===== config.mk =====
export PLATFORM = asap7
export DESIGN_NAME = led_mode_ctrl_flat
export DESIGN_NICKNAME = d
export VERILOG_FILES = /design/src/rtl/led_mode_ctrl_if.sv /design/src/rtl/led_mode_ctrl.sv /design/src/flat_wrapper.sv
export SDC_FILE = /design/constraint.sdc
export NUM_CORES = 1
export LEC_CHECK = 0
export BUFFER_PORTS_ARGS = -buffer_cell BUFx2_ASAP7_75t_R
export CAP_MARGIN = 15
export CORE_ASPECT_RATIO = 1.1
export CORE_MARGIN = 1
export CORE_UTILIZATION = 52
export CORNER = BC
export CTS_CLUSTER_SIZE = 10
export DETAILED_ROUTE_END_ITERATION = 8
export GPL_TIMING_DRIVEN = 0
export PLACE_DENSITY = 0.73
export SLEW_MARGIN = 20
export SYNTH_ARGS = -nofsm -noshare
export SYNTH_HDL_FRONTEND = slang
export SYNTH_SLANG_ARGS = --single-unit
export TNS_END_PERCENT = 1

===== constraint.sdc =====
# times in ps, capacitances in fF
create_clock -name clk -period 240 [get_ports clk]
set_input_delay 0 -clock clk [delete_from_list [all_inputs] [get_ports clk]]
set_output_delay 0 -clock clk [all_outputs]
set_load 5 [all_outputs]

===== src/rtl/led_mode_ctrl_if.sv =====
// Board-pin bundle for led_mode_ctrl: raw switch/button inputs and LED-side outputs.
interface led_mode_ctrl_if;
    logic [3:0] sw;
    logic       mode_btn;
    logic [3:0] leds;
    logic       user_led;
    logic [1:0] mode;
    logic       tick;

    modport master (
        output sw,
        output mode_btn,
        input  leds,
        input  user_led,
        input  mode,
        input  tick
    );

    modport slave (
        input  sw,
        input  mode_btn,
        output leds,
        output user_led,
        output mode,
        output tick
    );
endinterface


===== src/rtl/led_mode_ctrl.sv =====
// Switch/button conditioning, mode FSM (pass/chase/blink) and heartbeat for the
// board LED path.
module led_mode_ctrl #(
    parameter int unsigned DEBOUNCE_CYCLES = 160000,
    parameter int unsigned TICK_CYCLES     = 1600000,
    parameter int unsigned HEARTBEAT_TICKS = 5
) (
    input logic         clk,
    input logic         rst_n,
    led_mode_ctrl_if.slave bus
);

    localparam int unsigned DW = $clog2(DEBOUNCE_CYCLES);
    localparam int unsigned TW = $clog2(TICK_CYCLES);
    localparam int unsigned HW = (HEARTBEAT_TICKS > 1) ? $clog2(HEARTBEAT_TICKS) : 1;

    typedef enum logic [1:0] {
        MODE_PASS  = 2'b00,
        MODE_CHASE = 2'b01,
        MODE_BLINK = 2'b10
    } mode_t;

    logic [3:0]    sw_meta, sw_sync, sw_prev, sw_stable;
    logic          btn_meta, btn_sync, btn_prev, btn_stable, btn_stable_q;
    logic [DW-1:0] sw_cnt, btn_cnt;
    logic [TW-1:0] presc_cnt;
    logic [HW-1:0] hb_cnt;
    logic          tick, btn_evt;
    mode_t         state;
    logic [3:0]    chase;
    logic          blink_phase;
    logic [3:0]    leds_q;
    logic          user_led_q;

    always_ff @(posedge clk or negedge rst_n) begin
        if (!rst_n) begin
            sw_meta  <= '0;
            sw_sync  <= '0;
            sw_prev  <= '0;
            btn_meta <= 1'b0;
            btn_sync <= 1'b0;
            btn_prev <= 1'b0;
        end else begin
            sw_meta  <= bus.sw;
            sw_sync  <= sw_meta;
            sw_prev  <= sw_sync;
            btn_meta <= bus.mode_btn;
            btn_sync <= btn_meta;
            btn_prev <= btn_sync;
        end
    end

    // Accepting on the counting step that would reach DEBOUNCE_CYCLES-1 gives
    // a pin-to-stable latency of DEBOUNCE_CYCLES+2 cycles.
    always_ff @(posedge clk or negedge rst_n) begin
        if (!rst_n) begin
            sw_stable <= '0;
            sw_cnt    <= '0;
        end else if (sw_sync == sw_stable) begin
            sw_cnt <= '0;
        end else if (sw_sync != sw_prev) begin
            sw_cnt <= '0;
        end else if (sw_cnt == DW'(DEBOUNCE_CYCLES - 2)) begin
            sw_stable <= sw_sync;
            sw_cnt    <= '0;
        end else begin
            sw_cnt <= sw_cnt + 1'b1;
        end
    end

    always_ff @(posedge clk or negedge rst_n) begin
        if (!rst_n) begin
            btn_stable   <= 1'b0;
            btn_stable_q <= 1'b0;
            btn_cnt      <= '0;
        end else begin
            btn_stable_q <= btn_stable;
            if (btn_sync == btn_stable) begin
                btn_cnt <= '0;
            end else if (btn_sync != btn_prev) begin
                btn_cnt <= '0;
            end else if (btn_cnt == DW'(DEBOUNCE_CYCLES - 2)) begin
                btn_stable <= btn_sync;
                btn_cnt    <= '0;
            end else begin
                btn_cnt <= btn_cnt + 1'b1;
            end
        end
    end

    assign btn_evt = btn_stable & ~btn_stable_q;

    always_ff @(posedge clk or negedge rst_n) begin
        if (!rst_n) begin
            presc_cnt <= '0;
        end else if (presc_cnt == TW'(TICK_CYCLES - 1)) begin
            presc_cnt <= '0;
        end else begin
            presc_cnt <= presc_cnt + 1'b1;
        end
    end

    assign tick = (presc_cnt == TW'(TICK_CYCLES - 1));

    // Mode entry outranks a coincident tick; the heartbeat still sees every tick.
    always_ff @(posedge clk or negedge rst_n) begin
        if (!rst_n) begin
            state       <= MODE_PASS;
            chase       <= 4'b0001;
            blink_phase <= 1'b0;
            leds_q      <= '0;
            user_led_q  <= 1'b0;
            hb_cnt      <= '0;
        end else begin
            if (tick) begin
                if (hb_cnt == HW'(HEARTBEAT_TICKS - 1)) begin
                    hb_cnt     <= '0;
                    user_led_q <= ~user_led_q;
                end else begin
                    hb_cnt <= hb_cnt + 1'b1;
                end
            end

            if (btn_evt) begin
                case (state)
                    MODE_PASS: begin
                        state <= MODE_CHASE;
                        chase <= 4'b0001;
                    end
                    MODE_CHASE: begin
                        state       <= MODE_BLINK;
                        blink_phase <= 1'b1;
                    end
                    default: state <= MODE_PASS;
                endcase
            end else begin
                case (state)
                    MODE_PASS:  ;
                    MODE_CHASE: if (tick) chase <= {chase[2:0], chase[3]};
                    MODE_BLINK: if (tick) blink_phase <= ~blink_phase;
                    default:    state <= MODE_PASS;
                endcase
            end

            case (state)
                MODE_PASS:  leds_q <= sw_stable;
                MODE_CHASE: leds_q <= chase;
                MODE_BLINK: leds_q <= sw_stable & {4{blink_phase}};
                default:    leds_q <= '0;
            endcase
        end
    end

    assign bus.leds     = leds_q;
    assign bus.user_led = user_led_q;
    assign bus.mode     = state;
    assign bus.tick     = tick;

endmodule


===== src/flat_wrapper.sv =====
// flat-port wrapper written by rule: the top's interface ports become plain ports
module led_mode_ctrl_flat 
#(
    parameter int unsigned DEBOUNCE_CYCLES = 160000,
    parameter int unsigned TICK_CYCLES     = 1600000,
    parameter int unsigned HEARTBEAT_TICKS = 5
)
  (clk, rst_n, bus_sw, bus_mode_btn, bus_leds, bus_user_led, bus_mode, bus_tick);
  led_mode_ctrl_if bus_i ();
  input logic clk;
  input logic rst_n;
  input wire logic [$bits(bus_i.sw)-1:0] bus_sw;
  input wire logic [$bits(bus_i.mode_btn)-1:0] bus_mode_btn;
  output wire logic [$bits(bus_i.leds)-1:0] bus_leds;
  output wire logic [$bits(bus_i.user_led)-1:0] bus_user_led;
  output wire logic [$bits(bus_i.mode)-1:0] bus_mode;
  output wire logic [$bits(bus_i.tick)-1:0] bus_tick;
  assign bus_i.sw = bus_sw;
  assign bus_i.mode_btn = bus_mode_btn;
  assign bus_leds = bus_i.leds;
  assign bus_user_led = bus_i.user_led;
  assign bus_mode = bus_i.mode;
  assign bus_tick = bus_i.tick;
  led_mode_ctrl #(.DEBOUNCE_CYCLES(DEBOUNCE_CYCLES), .TICK_CYCLES(TICK_CYCLES), .HEARTBEAT_TICKS(HEARTBEAT_TICKS)) u_core (.clk(clk), .rst_n(rst_n), .bus(bus_i));
endmodule

===== asap7_excerpts/config.mk =====
# Some lines of asap7/config.mk
# A value set with ?= is a default, which the design's own settings replace.
export DONT_USE_CELLS          = *x1p*_ASAP7* *xp*_ASAP7*
export DONT_USE_CELLS          += SDF* ICG*
export IO_PLACER_H             ?= M4
export IO_PLACER_V             ?= M5
export PLACE_DENSITY ?= 0.60
export MIN_ROUTING_LAYER       ?= M2
export MIN_CLK_ROUTING_LAYER   ?= M4
export MAX_ROUTING_LAYER       ?= M7

===== asap7_excerpts/tech.lef =====
# Some lines of asap7/lef/asap7_tech_1x_201209.lef
LAYER M2
  TYPE ROUTING ;
  DIRECTION HORIZONTAL ;
  WIDTH 0.018 ;
  PITCH 0.045 0.036 ;
END M2
LAYER M3
  TYPE ROUTING ;
  DIRECTION VERTICAL ;
  PITCH 0.036 ;
  WIDTH 0.018 ;
END M3
LAYER M4
  TYPE ROUTING ;
  DIRECTION HORIZONTAL ;
  PITCH 0.048 ;
  WIDTH 0.024 ;
END M4
LAYER M5
  TYPE ROUTING ;
  DIRECTION VERTICAL ;
  PITCH 0.048 ;
  WIDTH 0.024 ;
END M5
LAYER M6
  TYPE ROUTING ;
  DIRECTION HORIZONTAL ;
  PITCH 0.064 ;
  WIDTH 0.032 ;
END M6
LAYER M7
  TYPE ROUTING ;
  DIRECTION VERTICAL ;
  PITCH 0.064 ;
  WIDTH 0.032 ;
  TYPE ROUTING ;
  DIRECTION VERTICAL ;
END M7
# Some lines of asap7/lef/asap7sc7p5t_28_R_1x_220121a.lef
SITE asap7sc7p5t
  CLASS CORE ;
  SIZE 0.054 BY 0.270 ;
END asap7sc7p5t

===== asap7_excerpts/setRC.tcl =====
# Some lines of asap7/setRC.tcl
# Resistance in kohm and capacitance in fF, per um of wire. Final timing uses extracted values instead.
set_layer_rc -layer M2 -resistance 4.62311E-02 -capacitance 1.84542E-01
set_layer_rc -layer M3 -resistance 3.63251E-02 -capacitance 1.53955E-01
set_layer_rc -layer M4 -resistance 2.03083E-02 -capacitance 1.89434E-01
set_layer_rc -layer M5 -resistance 1.93005E-02 -capacitance 1.71593E-01
set_layer_rc -layer M6 -resistance 1.18619E-02 -capacitance 1.76146E-01
set_layer_rc -layer M7 -resistance 1.25311E-02 -capacitance 1.47030E-01
set_wire_rc -signal -resistance 3.23151E-02 -capacitance 1.73323E-01
set_wire_rc -clock -resistance 5.13971E-02 -capacitance 1.44549E-01

===== asap7_excerpts/cells.lib =====
/* An excerpt, not the whole library; the values are those that the flow read. Cells: for some kinds
   of gate, the type with the most instances after synthesis (run 1). Some cells of the worst setup
   path after synthesis (run 1) are included. Delay tables are given for some arcs of that path, cut
   to the rows and columns near its slews and loads. The other tables are samples, cut to their
   first index points. All files have the units and conditions of the first. Everything else is left
   out. */
/* asap7/lib/NLDM/asap7sc7p5t_INVBUF_RVT_FF_nldm_220122.lib.gz */
library (asap7sc7p5t_INVBUF_RVT_FF_nldm_211120) {
  delay_model : table_lookup;
  capacitive_load_unit (1,ff);
  leakage_power_unit : "1pW";
  time_unit : "1ps";
  voltage_unit : "1V";
  nom_temperature : 0;
  nom_voltage : 0.77;
  operating_conditions (PVT_0P77V_0C) {
    process : 1;
    temperature : 0;
    voltage : 0.77;
  }
  lu_table_template (delay_template_7x7_x1) {
    variable_1 : input_net_transition;
    variable_2 : total_output_net_capacitance;
  }
  cell (BUFx6f_ASAP7_75t_R) {
    area : 0.1458;
    pin (Y) {
      direction : output;
      function : "A";
      timing () {
        related_pin : "A";
        timing_sense : positive_unate;
        timing_type : combinational;
        cell_fall (delay_template_7x7_x1) {
          index_1 ("10, 20");
          index_2 ("2.88, 5.76");
          values ( \
            "13.3651, 14.9841", \
            "16.4406, 18.0847" \
          );
        }
      }
    }
    pin (A) {
      direction : input;
      capacitance : 1.33316;
    }
  }
  cell (INVx1_ASAP7_75t_R) {
    area : 0.04374;
    leakage_power () {
      value : 32.6162;
    }
    pin (Y) {
      direction : output;
      function : "!A";
    }
    pin (A) {
      direction : input;
      capacitance : 0.683716;
    }
  }
}
/* asap7/lib/NLDM/asap7sc7p5t_SIMPLE_RVT_FF_nldm_211120.lib.gz */
library (asap7sc7p5t_SIMPLE_RVT_FF_nldm_250407) {
  lu_table_template (delay_template_7x7) {
    variable_1 : input_net_transition;
    variable_2 : total_output_net_capacitance;
  }
  cell (AND2x4_ASAP7_75t_R) {
    area : 0.1458;
    pin (Y) {
      direction : output;
      function : "(A * B)";
      timing () {
        related_pin : "B";
        timing_sense : positive_unate;
        timing_type : combinational;
        cell_rise (delay_template_7x7) {
          index_1 ("5, 10");
          index_2 ("2.88, 5.76");
          values ( \
            "14.0492, 16.5452", \
            "15.5063, 17.9984" \
          );
        }
      }
    }
    pin (A) {
      direction : input;
      capacitance : 1.12829;
    }
    pin (B) {
      direction : input;
      capacitance : 1.0873;
    }
  }
  cell (AND3x1_ASAP7_75t_R) {
    area : 0.08748;
    cell_leakage_power : 64.4823;
    leakage_power () {
      value : 64.4823;
    }
    pin (Y) {
      direction : output;
      function : "(A * B * C)";
    }
    pin (A) {
      direction : input;
      capacitance : 0.653322;
    }
    pin (B) {
      direction : input;
      capacitance : 0.612447;
    }
    pin (C) {
      direction : input;
      capacitance : 0.645417;
    }
  }
  cell (OR4x2_ASAP7_75t_R) {
    area : 0.11664;
    pin (Y) {
      direction : output;
      function : "(A) + (B) + (C) + (D)";
      timing () {
        related_pin : "C";
        timing_sense : positive_unate;
        timing_type : combinational;
        cell_fall (delay_template_7x7) {
          index_1 ("10, 20, 40");
          index_2 ("1.44, 2.88, 5.76");
          values ( \
            "32.0426, 35.3186, 40.5636", \
            "33.772, 37.0467, 42.2917", \
            "37.1491, 40.4303, 45.6838" \
          );
        }
      }
      timing () {
        related_pin : "D";
        timing_sense : positive_unate;
        timing_type : combinational;
        cell_fall (delay_template_7x7) {
          index_1 ("5, 10");
          index_2 ("2.88, 5.76, 11.52");
          values ( \
            "34.883, 40.1276, 48.715", \
            "35.6892, 40.9294, 49.5161" \
          );
        }
      }
    }
    pin (A) {
      direction : input;
      capacitance : 0.656953;
    }
    pin (B) {
      direction : input;
      capacitance : 0.61397;
    }
    pin (C) {
      direction : input;
      capacitance : 0.611683;
    }
    pin (D) {
      direction : input;
      capacitance : 0.629715;
    }
  }
  cell (OR5x1_ASAP7_75t_R) {
    area : 0.11664;
    pin (Y) {
      direction : output;
      function : "(A) + (B) + (C) + (D) + (E)";
      timing () {
        related_pin : "E";
        timing_sense : positive_unate;
        timing_type : combinational;
        cell_fall (delay_template_7x7) {
          index_1 ("20, 40, 80");
          index_2 ("1.44, 2.88, 5.76");
          values ( \
            "36.968, 42.1233, 50.6051", \
            "39.3605, 44.5211, 53.0345", \
            "42.4702, 47.7857, 56.4203" \
          );
        }
      }
    }
    pin (A) {
      direction : input;
      capacitance : 0.56734;
    }
    pin (B) {
      direction : input;
      capacitance : 0.522478;
    }
    pin (C) {
      direction : input;
      capacitance : 0.520474;
    }
    pin (D) {
      direction : input;
      capacitance : 0.52088;
    }
    pin (E) {
      direction : input;
      capacitance : 0.561649;
    }
  }
  cell (XOR2x2_ASAP7_75t_R) {
    area : 0.16038;
    pin (Y) {
      direction : output;
      function : "(A * !B) + (!A * B)";
      timing () {
        related_pin : "B";
        timing_sense : non_unate;
        timing_type : combinational;
        cell_rise (delay_template_7x7) {
          index_1 ("10, 20");
          index_2 ("1.44, 2.88, 5.76");
          values ( \
            "25.3921, 28.0178, 32.4869", \
            "28.3523, 30.9757, 35.4471" \
          );
        }
      }
    }
    pin (A) {
      direction : input;
      capacitance : 0.995826;
    }
    pin (B) {
      direction : input;
      capacitance : 1.08174;
    }
  }
}
/* asap7/lib/NLDM/asap7sc7p5t_SEQ_RVT_FF_nldm_220123.lib */
library (asap7sc7p5t_SEQ_RVT_FF_nldm_220123) {
  lu_table_template (delay_template_7x7) {
    variable_1 : input_net_transition;
    variable_2 : total_output_net_capacitance;
  }
  power_lut_template (passive_power_template_7x1) {
    variable_1 : input_transition_time;
  }
  cell (DFFASRHQNx1_ASAP7_75t_R) {
    area : 0.37908;
    leakage_power () {
      value : 190.671;
    }
    pin (QN) {
      direction : output;
      function : "IQN";
      timing () {
        related_pin : "CLK";
        timing_sense : non_unate;
        timing_type : rising_edge;
        cell_fall (delay_template_7x7) {
          index_1 ("5, 10");
          index_2 ("0.72, 1.44");
          values ( \
            "36.5224, 40.4407", \
            "38.0546, 41.9779" \
          );
        }
      }
    }
    pin (CLK) {
      direction : input;
      capacitance : 0.503152;
      internal_power () {
        when : "(!D * !RESETN * !SETN * !QN)";
        rise_power (passive_power_template_7x1) {
          index_1 ("5, 10");
          values ( \
            "0.3345, 0.32966" \
          );
        }
      }
    }
    pin (D) {
      direction : input;
      capacitance : 0.623429;
    }
    pin (RESETN) {
      direction : input;
      capacitance : 0.802909;
    }
    pin (SETN) {
      direction : input;
      capacitance : 1.16446;
    }
    ff (IQN,IQNN) {
      clear : "!SETN";
      clocked_on : "CLK";
      next_state : "!D";
      preset : "!RESETN";
    }
  }
}

# ---- Cells and area after synthesis (run 1), for the excerpt's cell types
# lib_cell count area_um2
set synth_cell_usage {}
lappend synth_cell_usage {DFFASRHQNx1 93 35.254}
lappend synth_cell_usage {AND3x1 38 3.324}
lappend synth_cell_usage {INVx1 34 1.487}
lappend synth_cell_usage {XOR2x2 23 3.689}
lappend synth_cell_usage {OR5x1 6 0.700}
lappend synth_cell_usage {OR4x2 4 0.467}
lappend synth_cell_usage {AND2x4 1 0.146}
lappend synth_cell_usage {BUFx6f 1 0.146}
lappend synth_cell_usage {{other types (24)} 168 17.219}
lappend synth_cell_usage {{all cells} 368 62.432}

# ---- Cell delays on the worst setup path before layout (run 1)
# Ideal clock, no wire load.
dict set report synth_path_start {
  kind {flip-flop to flip-flop}
  launch_clock_arrival_ps 0.0
}
# lib_cell pins edges in_slew_ps output_load_fF arc_delay_ps
set synth_path_arcs {}
lappend synth_path_arcs {DFFASRHQNx1 {CLK -> QN} {rise -> fall} 0.0 1.33 38.3}
lappend synth_path_arcs {BUFx6f {A -> Y} {fall -> fall} 18.3 5.40 17.4}
lappend synth_path_arcs {OR4x2 {D -> Y} {fall -> fall} 8.3 5.22 39.7}
lappend synth_path_arcs {OR4x2 {C -> Y} {fall -> fall} 22.1 4.73 40.8}
lappend synth_path_arcs {OR5x1 {E -> Y} {fall -> fall} 20.8 1.68 37.9}
lappend synth_path_arcs {XOR2x2 {B -> Y} {fall -> rise} 16.8 1.09 26.8}
lappend synth_path_arcs {AND2x4 {B -> Y} {rise -> rise} 8.0 0.62 13.0}
dict set report synth_capture {
  arrival_ps 213.7
  required_time_ps 225.5
  setup_slack_ps 11.7
}

==> flow_summary.json, run 1 <==
{
  "synth_comb_area_leader": "simple AND/OR/NAND/NOR gates",
  "largest_registers": "u_core.presc_cnt x21, u_core.btn_cnt x18, u_core.sw_cnt x18",
  "vias": 3788,
  "grt_pass1_wl_um": 1570,
  "tns_ps": 0,
  "total_leakage_power_nw": 34.1,
  "drtAntennaViolNets": 0,
  "clk_pin_slew_worst_paths_ps": 21,
  "multi_input_area_um2": 25.1,
  "fin_ws_ps": 7.00,
  "final_max_slew_viol_count": 0,
  "grt_overflow": 0,
  "dp.cells": 559,
  "fmaxAchievable_ghz": 4.29,
  "synth-simple-area-share_pct": 24.7,
  "initial_core_util_pct": 53.1,
  "cap_viol_max_count": 0,
  "syn_area_um2": 62.4,
  "die_h_um": 13.5,
  "synthArstFlopShare_pct": 100,
  "syn_to_final_growth_pct": 19.2,
  "p_per_area_nw_per_um2": 10300,
  "layout-drive-gt1-share_pct": 28.9,
  "cts_tree": "built",
  "ios": 15,
  "cts_max_path_buffers": 2,
  "synth_adder_area_share_pct": 0,
  "place.gp.congestion": 0.501,
  "core-area_um2": 118,
  "ys_dominant_reg_cell": "DFFASRHQNx1",
  "portBuffers": 14,
  "finalHoldViolations": 0,
  "drtIter0Drc": 97,
  "crit_fanout": 7,
  "ctsRootBufferMaster": "BUFx4",
  "cp-start-kind": "flop",
  "crit_chain": "BUFx6f, OR4x2, OR4x2, OR5x1, XOR2x2, AND2x4",
  "die_w_um": 12.4,
  "avgSynthCellArea_um2": 0.170,
  "wl_per_cell_um": 1.51,
  "path_common_cell": "OR4x2",
  "yosysUniqueCellTypes": 32,
  "synth-compound-area-share_pct": 7.73,
  "yosysSeqAreaShare_pct": 56.5,
  "clk_latency_ps": 50,
  "routed_wl_um": 915,
  "cp.required_ps": 274,
  "numCtsBuffers": 9,
  "fillers": 605,
  "drtPass1Iterations": 3,
  "die_area_um2": 168,
  "yosys.area.top_type_share_pct": 56.5,
  "dpl.hpwl_um": 644,
  "grt_max_degree": 49,
  "largest_reg_flops": 21,
  "final_cell_mix": "93 x DFFASRHQNx1, 93 x TIEHIx1, 49 x BUFx2",
  "slowest_delay_ps": 44,
  "end_kind": "flop",
  "ir_worst_vdd_uv": 6610,
  "max_slew_margin_pct": 43.1,
  "pre_cts_ws_ps": 4.24,
  "htree_levels": 3,
  "num_rows": 42,
  "reg2reg_depth": 6,
  "drc": 0,
  "worst_pin_slew_ps": 182,
  "status": "complete, no violations",
  "cp_slowest_cell": "DFFASRHQNx1",
  "syn_inst": 368,
  "fin_util_pct": 63.3,
  "yosys.area.top_type": "DFFASRHQNx1",
  "final_cells": 606,
  "regMostFlops": "u_core.presc_cnt",
  "yosysWarnings": 1,
  "viasPerCell": 6.25,
  "finClkSkew_ps": 4.81,
  "finalSetupViolations": 0,
  "rsz0062_at_grt": "false",
  "worstHoldPathType": "in2async",
  "track_usage_pct": 7.09,
  "diodes": 0,
  "critPathKind": "reg2reg",
  "cts.sinks": 93,
  "synth_xor_area_share_pct": 7.71,
  "fin_hold_ws_ps": 2.50,
  "fin_crit_sh_pct": 97.1,
  "regArea_um2": 35.3,
  "ys_seq_elements": 93,
  "synth_area_leaders": "DFFASRHQNx1 56%, XOR2x2 5.9%, AND3x1 5.3%",
  "min_period_ps": 233,
  "grt_pass1_vias": 3657,
  "worstPathArrival_ps": 267,
  "final_nets": 524
}
[kinds of logic (layout without fill, tap and decap cells)]
kind of cell,Yosys count,in the layout
xor gates and xnor gates,30,30
and+or+nand+nor,161,161
AOI/OAI and AO/OA,42,42
other,1,93
DFF,93,93
buffers and inverters,41,103
[layer usage]
| metal | vias up | track usage (%) | wire [µm] |
|---|---|---|---|
| M1 | 1461 | - | - |
| M2 | 2182 | 15.8 | 360 |
| M3 | 125 | 15.1 | 481 |
| M4 | 20 | 1.86 | 57 |
| M5 | 0 | 1.91 | 15 |
| M6 | 0 | 0 | 0 |
| M7 | - | 0 | 0 |
[critical path, delay by kind of cell, from the launching register on]
kind	cells	cell delay [ps]
XOR/XNOR	1	27
AND/OR/NAND/NOR	4	128
flip-flops	1	44
buffers and inverters	1	18
[area by class of cell]
| class | instances | share of cell area, % |
|---|---|---|
| tie cells | 93 | 5.47 |
| clock buffers | 12 | 1.88 |
| plain buffers | 7 | 0.803 |
| inverters | 34 | 2.00 |
| flip-flops and latches | 93 | 47.4 |
| well taps | 84 | 3.29 |
| multi-input cells | 233 | 33.7 |
| clock inverters | 4 | 0.470 |
| repair buffers | 46 | 4.96 |
[stage by stage]
stage,cell area (µm²),power [mW]
floorplan,66.5,0.396
global placement,69.9,0.411
detailed placement,70.3,0.414
CTS,74.2,0.769
global route,74.4,0.789
finish,74.4,0.766
[synthesized netlist by cell type (6+ instances only)]
cell,instances
OR2x2,13
OR5x1,6
OAI21x1,16
OAI22x1,6
OR3x4,6
DFFASRHQNx1,93
NAND2x1,25
AND2x2,14
OR3x1,23
OR4x1,13
OA21x2,9
INVx1,34
AND3x1,38
XNOR2x2,7
XOR2x2,23
[path summary, 6_finish.rpt]
| path | start | to | slack (ps) |
|---|---|---|---|
| worst min register to register | u_core.sw_meta[2]$_DFF_PN0_ | u_core.sw_sync[2]$_DFF_PN0_ | 31 |
| worst max register to register | u_core.sw_cnt[0]$_DFF_PN0_ | u_core.sw_cnt[17]$_DFF_PN0_ | 7 |
| worst min-delay path | rst_n | u_core.btn_stable$_DFFE_PN0P_ | 2 |
| min in group clk | bus_mode_btn | u_core.btn_meta$_DFF_PN0_ | 8 |
| max in group asynchronous | rst_n | u_core.chase[0]$_DFFE_PN1P_ | 144 |
| worst max-delay path | u_core.sw_cnt[0]$_DFF_PN0_ | u_core.sw_cnt[17]$_DFF_PN0_ | 7 |
[report_power, final]
group	internal (mW)	switching (mW)
Clock	0.153	0.200
Sequential	0.349	0.00517
Combinational	0.0226	0.0369
[what timing repair did]
item | CTS | global route
endpoints found under the hold margin | 50 | 0
gates resized for setup | 0 | 1
hold buffers | 30 | 0
setup buffers | 0 | 1
endpoints found under the setup margin | 0 | 7
Note: power is estimated with default switching activity, not from simulation.
==> run 2, diff against run 1 <==
- CTS_BUF_LIST: unset -> BUFx2_ASAP7_75t_R
==> run 2 against run 1 <==
Wire length is 0.22% higher. Sequential power hardly changed. Sequential share of layout area is 0.20 points higher. Combinational power is 0.7% higher. First-iteration DRC count is 21% higher. Global-route usage hardly changed. Hold slack better by 2.4 ps. Critical path type unchanged.
==> flow_summary.json, run 2 (synthesis results as in run 1) <==
{
  "cp_num_buf_inv": 1,
  "ios": 15,
  "p_clk_share_pct": 39.5,
  "syn_to_final_growth_pct": 18.7,
  "fin_total_pwr_mw": 0.684,
  "clk_pin_slew_worst_paths_ps": 34,
  "wl_per_cell_um": 1.51,
  "status": "complete, no violations",
  "slowest_delay_ps": 47,
  "worst_pin_slew_ps": 180,
  "cts_tree": "built",
  "finalHoldViolations": 0,
  "regMostFlops": "u_core.presc_cnt",
  "final_cell_area_um2": 74.1,
  "fin_crit_sh_pct": 98.1,
  "vias": 3822,
  "largest_reg_flops": 21,
  "grt_pass1_vias": 3681,
  "finalSetupViolations": 0,
  "pre_cts_ws_ps": 4.24,
  "ir_worst_vdd_uv": 4620,
  "drtAntennaViolNets": 0,
  "grt_pass1_wl_um": 1580,
  "final_cell_mix": "93 x DFFASRHQNx1, 93 x TIEHIx1, 59 x BUFx2",
  "cts_max_path_buffers": 2,
  "cts.sinks": 93,
  "end_kind": "flop",
  "routed_wl_um": 917,
  "num_rows": 42,
  "die_w_um": 12.4,
  "fillers": 603,
  "crit_fanout": 7,
  "final_max_slew_viol_count": 0,
  "track_usage_pct": 7.11,
  "grt_max_degree": 49,
  "drtIter0Drc": 117,
  "htree_levels": 3,
  "p_comb_share_pct": 8.7,
  "dpl.hpwl_um": 644,
  "portBuffers": 14,
  "cp_slowest_cell": "DFFASRHQNx1",
  "swShare_pct": 35.4,
  "cp_top_family": "simple AND/OR/NAND/NOR gates",
  "die_area_um2": 168,
  "placed_area_um2": 70.3,
  "layout-drive-gt1-share_pct": 29.3,
  "grt_overflow": 0,
  "viasPerCell": 6.28,
  "ctsRootBufferMaster": "BUFx2",
  "cp-start-kind": "flop",
  "worstPathArrival_ps": 271,
  "final_cells": 609,
  "initial_core_util_pct": 53.1,
  "numCtsBuffers": 9,
  "p_int_mw": 0.442,
  "p_switching_mw": 0.242,
  "total_leakage_power_nw": 33.7,
  "cp.required_ps": 276,
  "regArea_um2": 35.3,
  "diodes": 0,
  "drc": 0,
  "fin_ws_ps": 4.64,
  "drtPass1Iterations": 3,
  "critPathKind": "reg2reg",
  "die_h_um": 13.5,
  "worstHoldPathType": "in2reg",
  "min_period_ps": 235,
  "crit_chain": "BUFx6f, OR4x2, OR4x2, OR5x1, XOR2x2, AND2x4",
  "dp.cells": 559,
  "p_seq_share_pct": 51.7,
  "largest_registers": "u_core.presc_cnt x21, u_core.btn_cnt x18, u_core.sw_cnt x18",
  "tns_ps": 0,
  "p_per_area_nw_per_um2": 9240,
  "rsz0062_at_grt": "true",
  "core-area_um2": 118,
  "path_common_cell": "OR4x2",
  "max_slew_margin_pct": 43.8,
  "finClkSkew_ps": 6.09,
  "final_nets": 527,
  "cap_viol_max_count": 0,
  "place.gp.congestion": 0.501,
  "multi_input_area_um2": 25.1,
  "clk_latency_ps": 51,
  "fmaxAchievable_ghz": 4.25
}
-- run 2: cell types whose count changed in the layout (fill, tap and decap cells not counted), sizes merged --
cell,previous run,this run
BUF,65,66
INV,38,40
-- run 2: layer usage --
| layer | GRT usage [%] | wire, µm |
|---|---|---|
| M6 | 0 | 0 |
| M2 | 15.8 | 361 |
| M5 | 1.91 | 13 |
| M4 | 1.86 | 54 |
| M3 | 15.1 | 488 |
| M7 | 0 | 0 |
-- run 2: final cells by class --
cell class              instances  area share (%)
tie cells                      93            5.49
inverters                      34            2.01
multi-input cells             233            33.9
plain buffers                   7           0.807
well taps                      84            3.31
clock inverters                 6           0.630
flip-flops and latches         93            47.6
repair buffers                 49            5.31
clock buffers                  10           0.984
-- run 2: repair_timing --
item                                   CTS  global route
setup endpoints to repair                1            11
resized for setup                        0             1
hold buffers                            30             1
pin swaps                                1             1
setup buffers                            1             2
cloned                                   0             0
endpoints found under the hold margin   51             3
-- run 2: worst paths after layout --
kind / from / end / slack, ps / cells past startpoint
setup / recovery: u_core.sw_cnt[0]$_DFF_PN0_ / u_core.sw_cnt[17]$_DFF_PN0_ / 5 / 6
hold / removal: bus_mode_btn / u_core.btn_meta$_DFF_PN0_ / 5 / 6
setup reg to reg: u_core.sw_cnt[0]$_DFF_PN0_ / u_core.sw_cnt[17]$_DFF_PN0_ / 5 / 6
hold reg to reg: u_core.sw_meta[2]$_DFF_PN0_ / u_core.sw_sync[2]$_DFF_PN0_ / 32 / 1
max in group asynchronous: rst_n / u_core.chase[0]$_DFFE_PN1P_ / 133 / 6
min in group asynchronous: rst_n / u_core.btn_stable$_DFFE_PN0P_ / 10 / 7
-- run 2: power by group through the flow --
stage / combinational [mW] / clock, mW / sequential, mW
finish: 0.0598 / 0.271 / 0.354
floorplan: 0.0310 / 0 / 0.365
global placement: 0.0453 / 0 / 0.366
detailed placement: 0.0483 / 0 / 0.365
CTS: 0.0587 / 0.276 / 0.354
global route: 0.0635 / 0.291 / 0.354
-- run 2: worst reg2reg max path, stage delays in order, from the launching register on --
cell and delay, ps:
DFFASRHQNx1 47, BUFx6f 18, OR4x2 40, OR4x2 39, OR5x1 39, XOR2x2 28
AND2x4 13
-- run 2: through the flow --
stage                     hold slack, ps  util, %
after global routing                2.24     63.0
after floorplan                    -25.8        -
final                               4.90     63.0
after CTS                          0.156     62.8
after detailed placement            1.13     59.8
after global placement              1.13     59.5
==> run 3, diff against run 2 <==
- RECOVER_POWER: unset -> 50
==> run 3 against run 2 <==
First-iteration DRC count unchanged. Register-to-register slack about the same. Clock skew unchanged. Largest cell class unchanged. Highest routed layer unchanged.
==> flow_summary.json, run 3 (synthesis results as in run 1) <==
{
  "fmaxAchievable_ghz": 4.25,
  "drtIter0Drc": 117,
  "diodes": 0,
  "worstPathArrival_ps": 271,
  "core-area_um2": 118,
  "cts_tree": "built",
  "crit_fanout": 7,
  "worst_pin_slew_ps": 180,
  "grt_pass1_vias": 3681,
  "status": "complete, no violations",
  "layout-drive-gt1-share_pct": 29.3,
  "final_cell_mix": "93 x DFFASRHQNx1, 93 x TIEHIx1, 61 x BUFx2",
  "portBuffers": 14,
  "num_rows": 42,
  "die_area_um2": 168,
  "routed_wl_um": 917,
  "initial_core_util_pct": 53.1,
  "fin_util_pct": 62.8,
  "finalHoldViolations": 0,
  "cp-start-kind": "flop",
  "drc": 0,
  "fillers": 606,
  "finClkSkew_ps": 6.09,
  "cts_max_path_buffers": 2,
  "worstHoldPathType": "in2reg",
  "place.gp.congestion": 0.501,
  "min_period_ps": 235,
  "drtPass1Iterations": 3,
  "final_nets": 527,
  "die_h_um": 13.5,
  "track_usage_pct": 7.11,
  "end_kind": "flop",
  "drtAntennaViolNets": 0,
  "pre_cts_ws_ps": 4.24,
  "vias": 3822,
  "grt_overflow": 0,
  "final_max_slew_viol_count": 0,
  "ctsRootBufferMaster": "BUFx2",
  "grt_max_degree": 49,
  "rsz0062_at_grt": "true",
  "critPathKind": "reg2reg",
  "finalSetupViolations": 0,
  "syn_to_final_growth_pct": 18.3,
  "htree_levels": 3,
  "dpl.hpwl_um": 644,
  "p_per_area_nw_per_um2": 9240,
  "fin_crit_sh_pct": 98.1,
  "largest_reg_flops": 21,
  "clk_latency_ps": 51,
  "clk_pin_slew_worst_paths_ps": 34,
  "grt_pass1_wl_um": 1580,
  "numCtsBuffers": 9,
  "total_leakage_power_nw": 33.4,
  "fin_ws_ps": 4.64,
  "cts.sinks": 93,
  "wl_per_cell_um": 1.51,
  "cp.required_ps": 276,
  "cap_viol_max_count": 0,
  "die_w_um": 12.4,
  "largest_registers": "u_core.presc_cnt x21, u_core.btn_cnt x18, u_core.sw_cnt x18",
  "ir_worst_vdd_uv": 4620,
  "regMostFlops": "u_core.presc_cnt",
  "max_slew_margin_pct": 43.8,
  "ios": 15,
  "viasPerCell": 6.28
}
==> run 3: changes by cell type in the layout (fill, tap and decap cells not counted) <==
cell     delta
BUFx2       +2
BUFx16f     -1
BUFx3       -1
==> run 3: critical path, cell delays in order (launching register included) <==
cell and delay [ps]:
DFFASRHQNx1 47, BUFx6f 18, OR4x2 40, OR4x2 38, OR5x1 38, XOR2x2 27
AND2x4 13
==> run 3: power by group <==
part           leakage [nW]  total, mW  internal [mW]  switching (mW)
Combinational          23.0     0.0577         0.0210          0.0367
Clock                 0.761      0.271         0.0707           0.200
Sequential             9.65      0.354          0.349         0.00518
==> run 3: path summary, 6_finish.rpt <==
check	from	to	slack (ps)	cells past startpoint
min in group asynchronous	rst_n	u_core.bus.mode[0]$_DFFE_PN0P_	20	6
max	u_core.sw_cnt[0]$_DFF_PN0_	u_core.sw_cnt[17]$_DFF_PN0_	5	6
max in group asynchronous	rst_n	u_core.chase[0]$_DFFE_PN1P_	132	6
min	bus_mode_btn	u_core.btn_meta$_DFF_PN0_	5	6
max reg2reg	u_core.sw_cnt[0]$_DFF_PN0_	u_core.sw_cnt[17]$_DFF_PN0_	5	6
min reg2reg	u_core.sw_meta[2]$_DFF_PN0_	u_core.sw_sync[2]$_DFF_PN0_	32	1
==> run 3: stage by stage <==
stage	TNS, ps	cell area (µm²)	cells	total power [mW]	hold WS [ps]
2_1_floorplan	0	66.5	460	0.396	-25.8
6_report	0	73.8	609	0.682	4.90
4_1_cts	0	73.8	606	0.689	0.156
5_1_grt	-0.585	73.8	609	0.707	2.24
3_3_place_gp	0	69.9	558	0.411	1.13
3_5_place_dp	0	70.3	559	0.414	1.13
==> run 3: cell type report <==
cell class / count / area [µm²] / share of cell area, %
multi-input combinational: 233 / 25.1 / 34.0
clock buffer: 10 / 0.729 / 0.987
sequential: 93 / 35.3 / 47.7
tap: 84 / 2.45 / 3.32
buffer: 7 / 0.598 / 0.810
tie: 93 / 4.07 / 5.51
timing repair buffer: 49 / 3.67 / 4.98
inverter: 34 / 1.49 / 2.01
clock inverter: 6 / 0.467 / 0.632
==> run 3: what timing repair did <==
item / CTS / global route
gates cloned: 0 / 0
setup buffers: 1 / 2
hold buffers: 30 / 1
resized for setup: 0 / 1
endpoints found under the hold margin: 51 / 3
endpoints found under the setup margin: 1 / 11
pin swaps: 1 / 1
==> run 3: routing by layer <==
metal | track usage, % | vias to the layer above | routed length [µm]
M1 | - | 1467 | -
M2 | 15.8 | 2203 | 361
M3 | 15.1 | 132 | 488
M4 | 1.86 | 20 | 54
M5 | 1.91 | 0 | 13
M6 | 0 | 0 | 0
M7 | 0 | - | 0
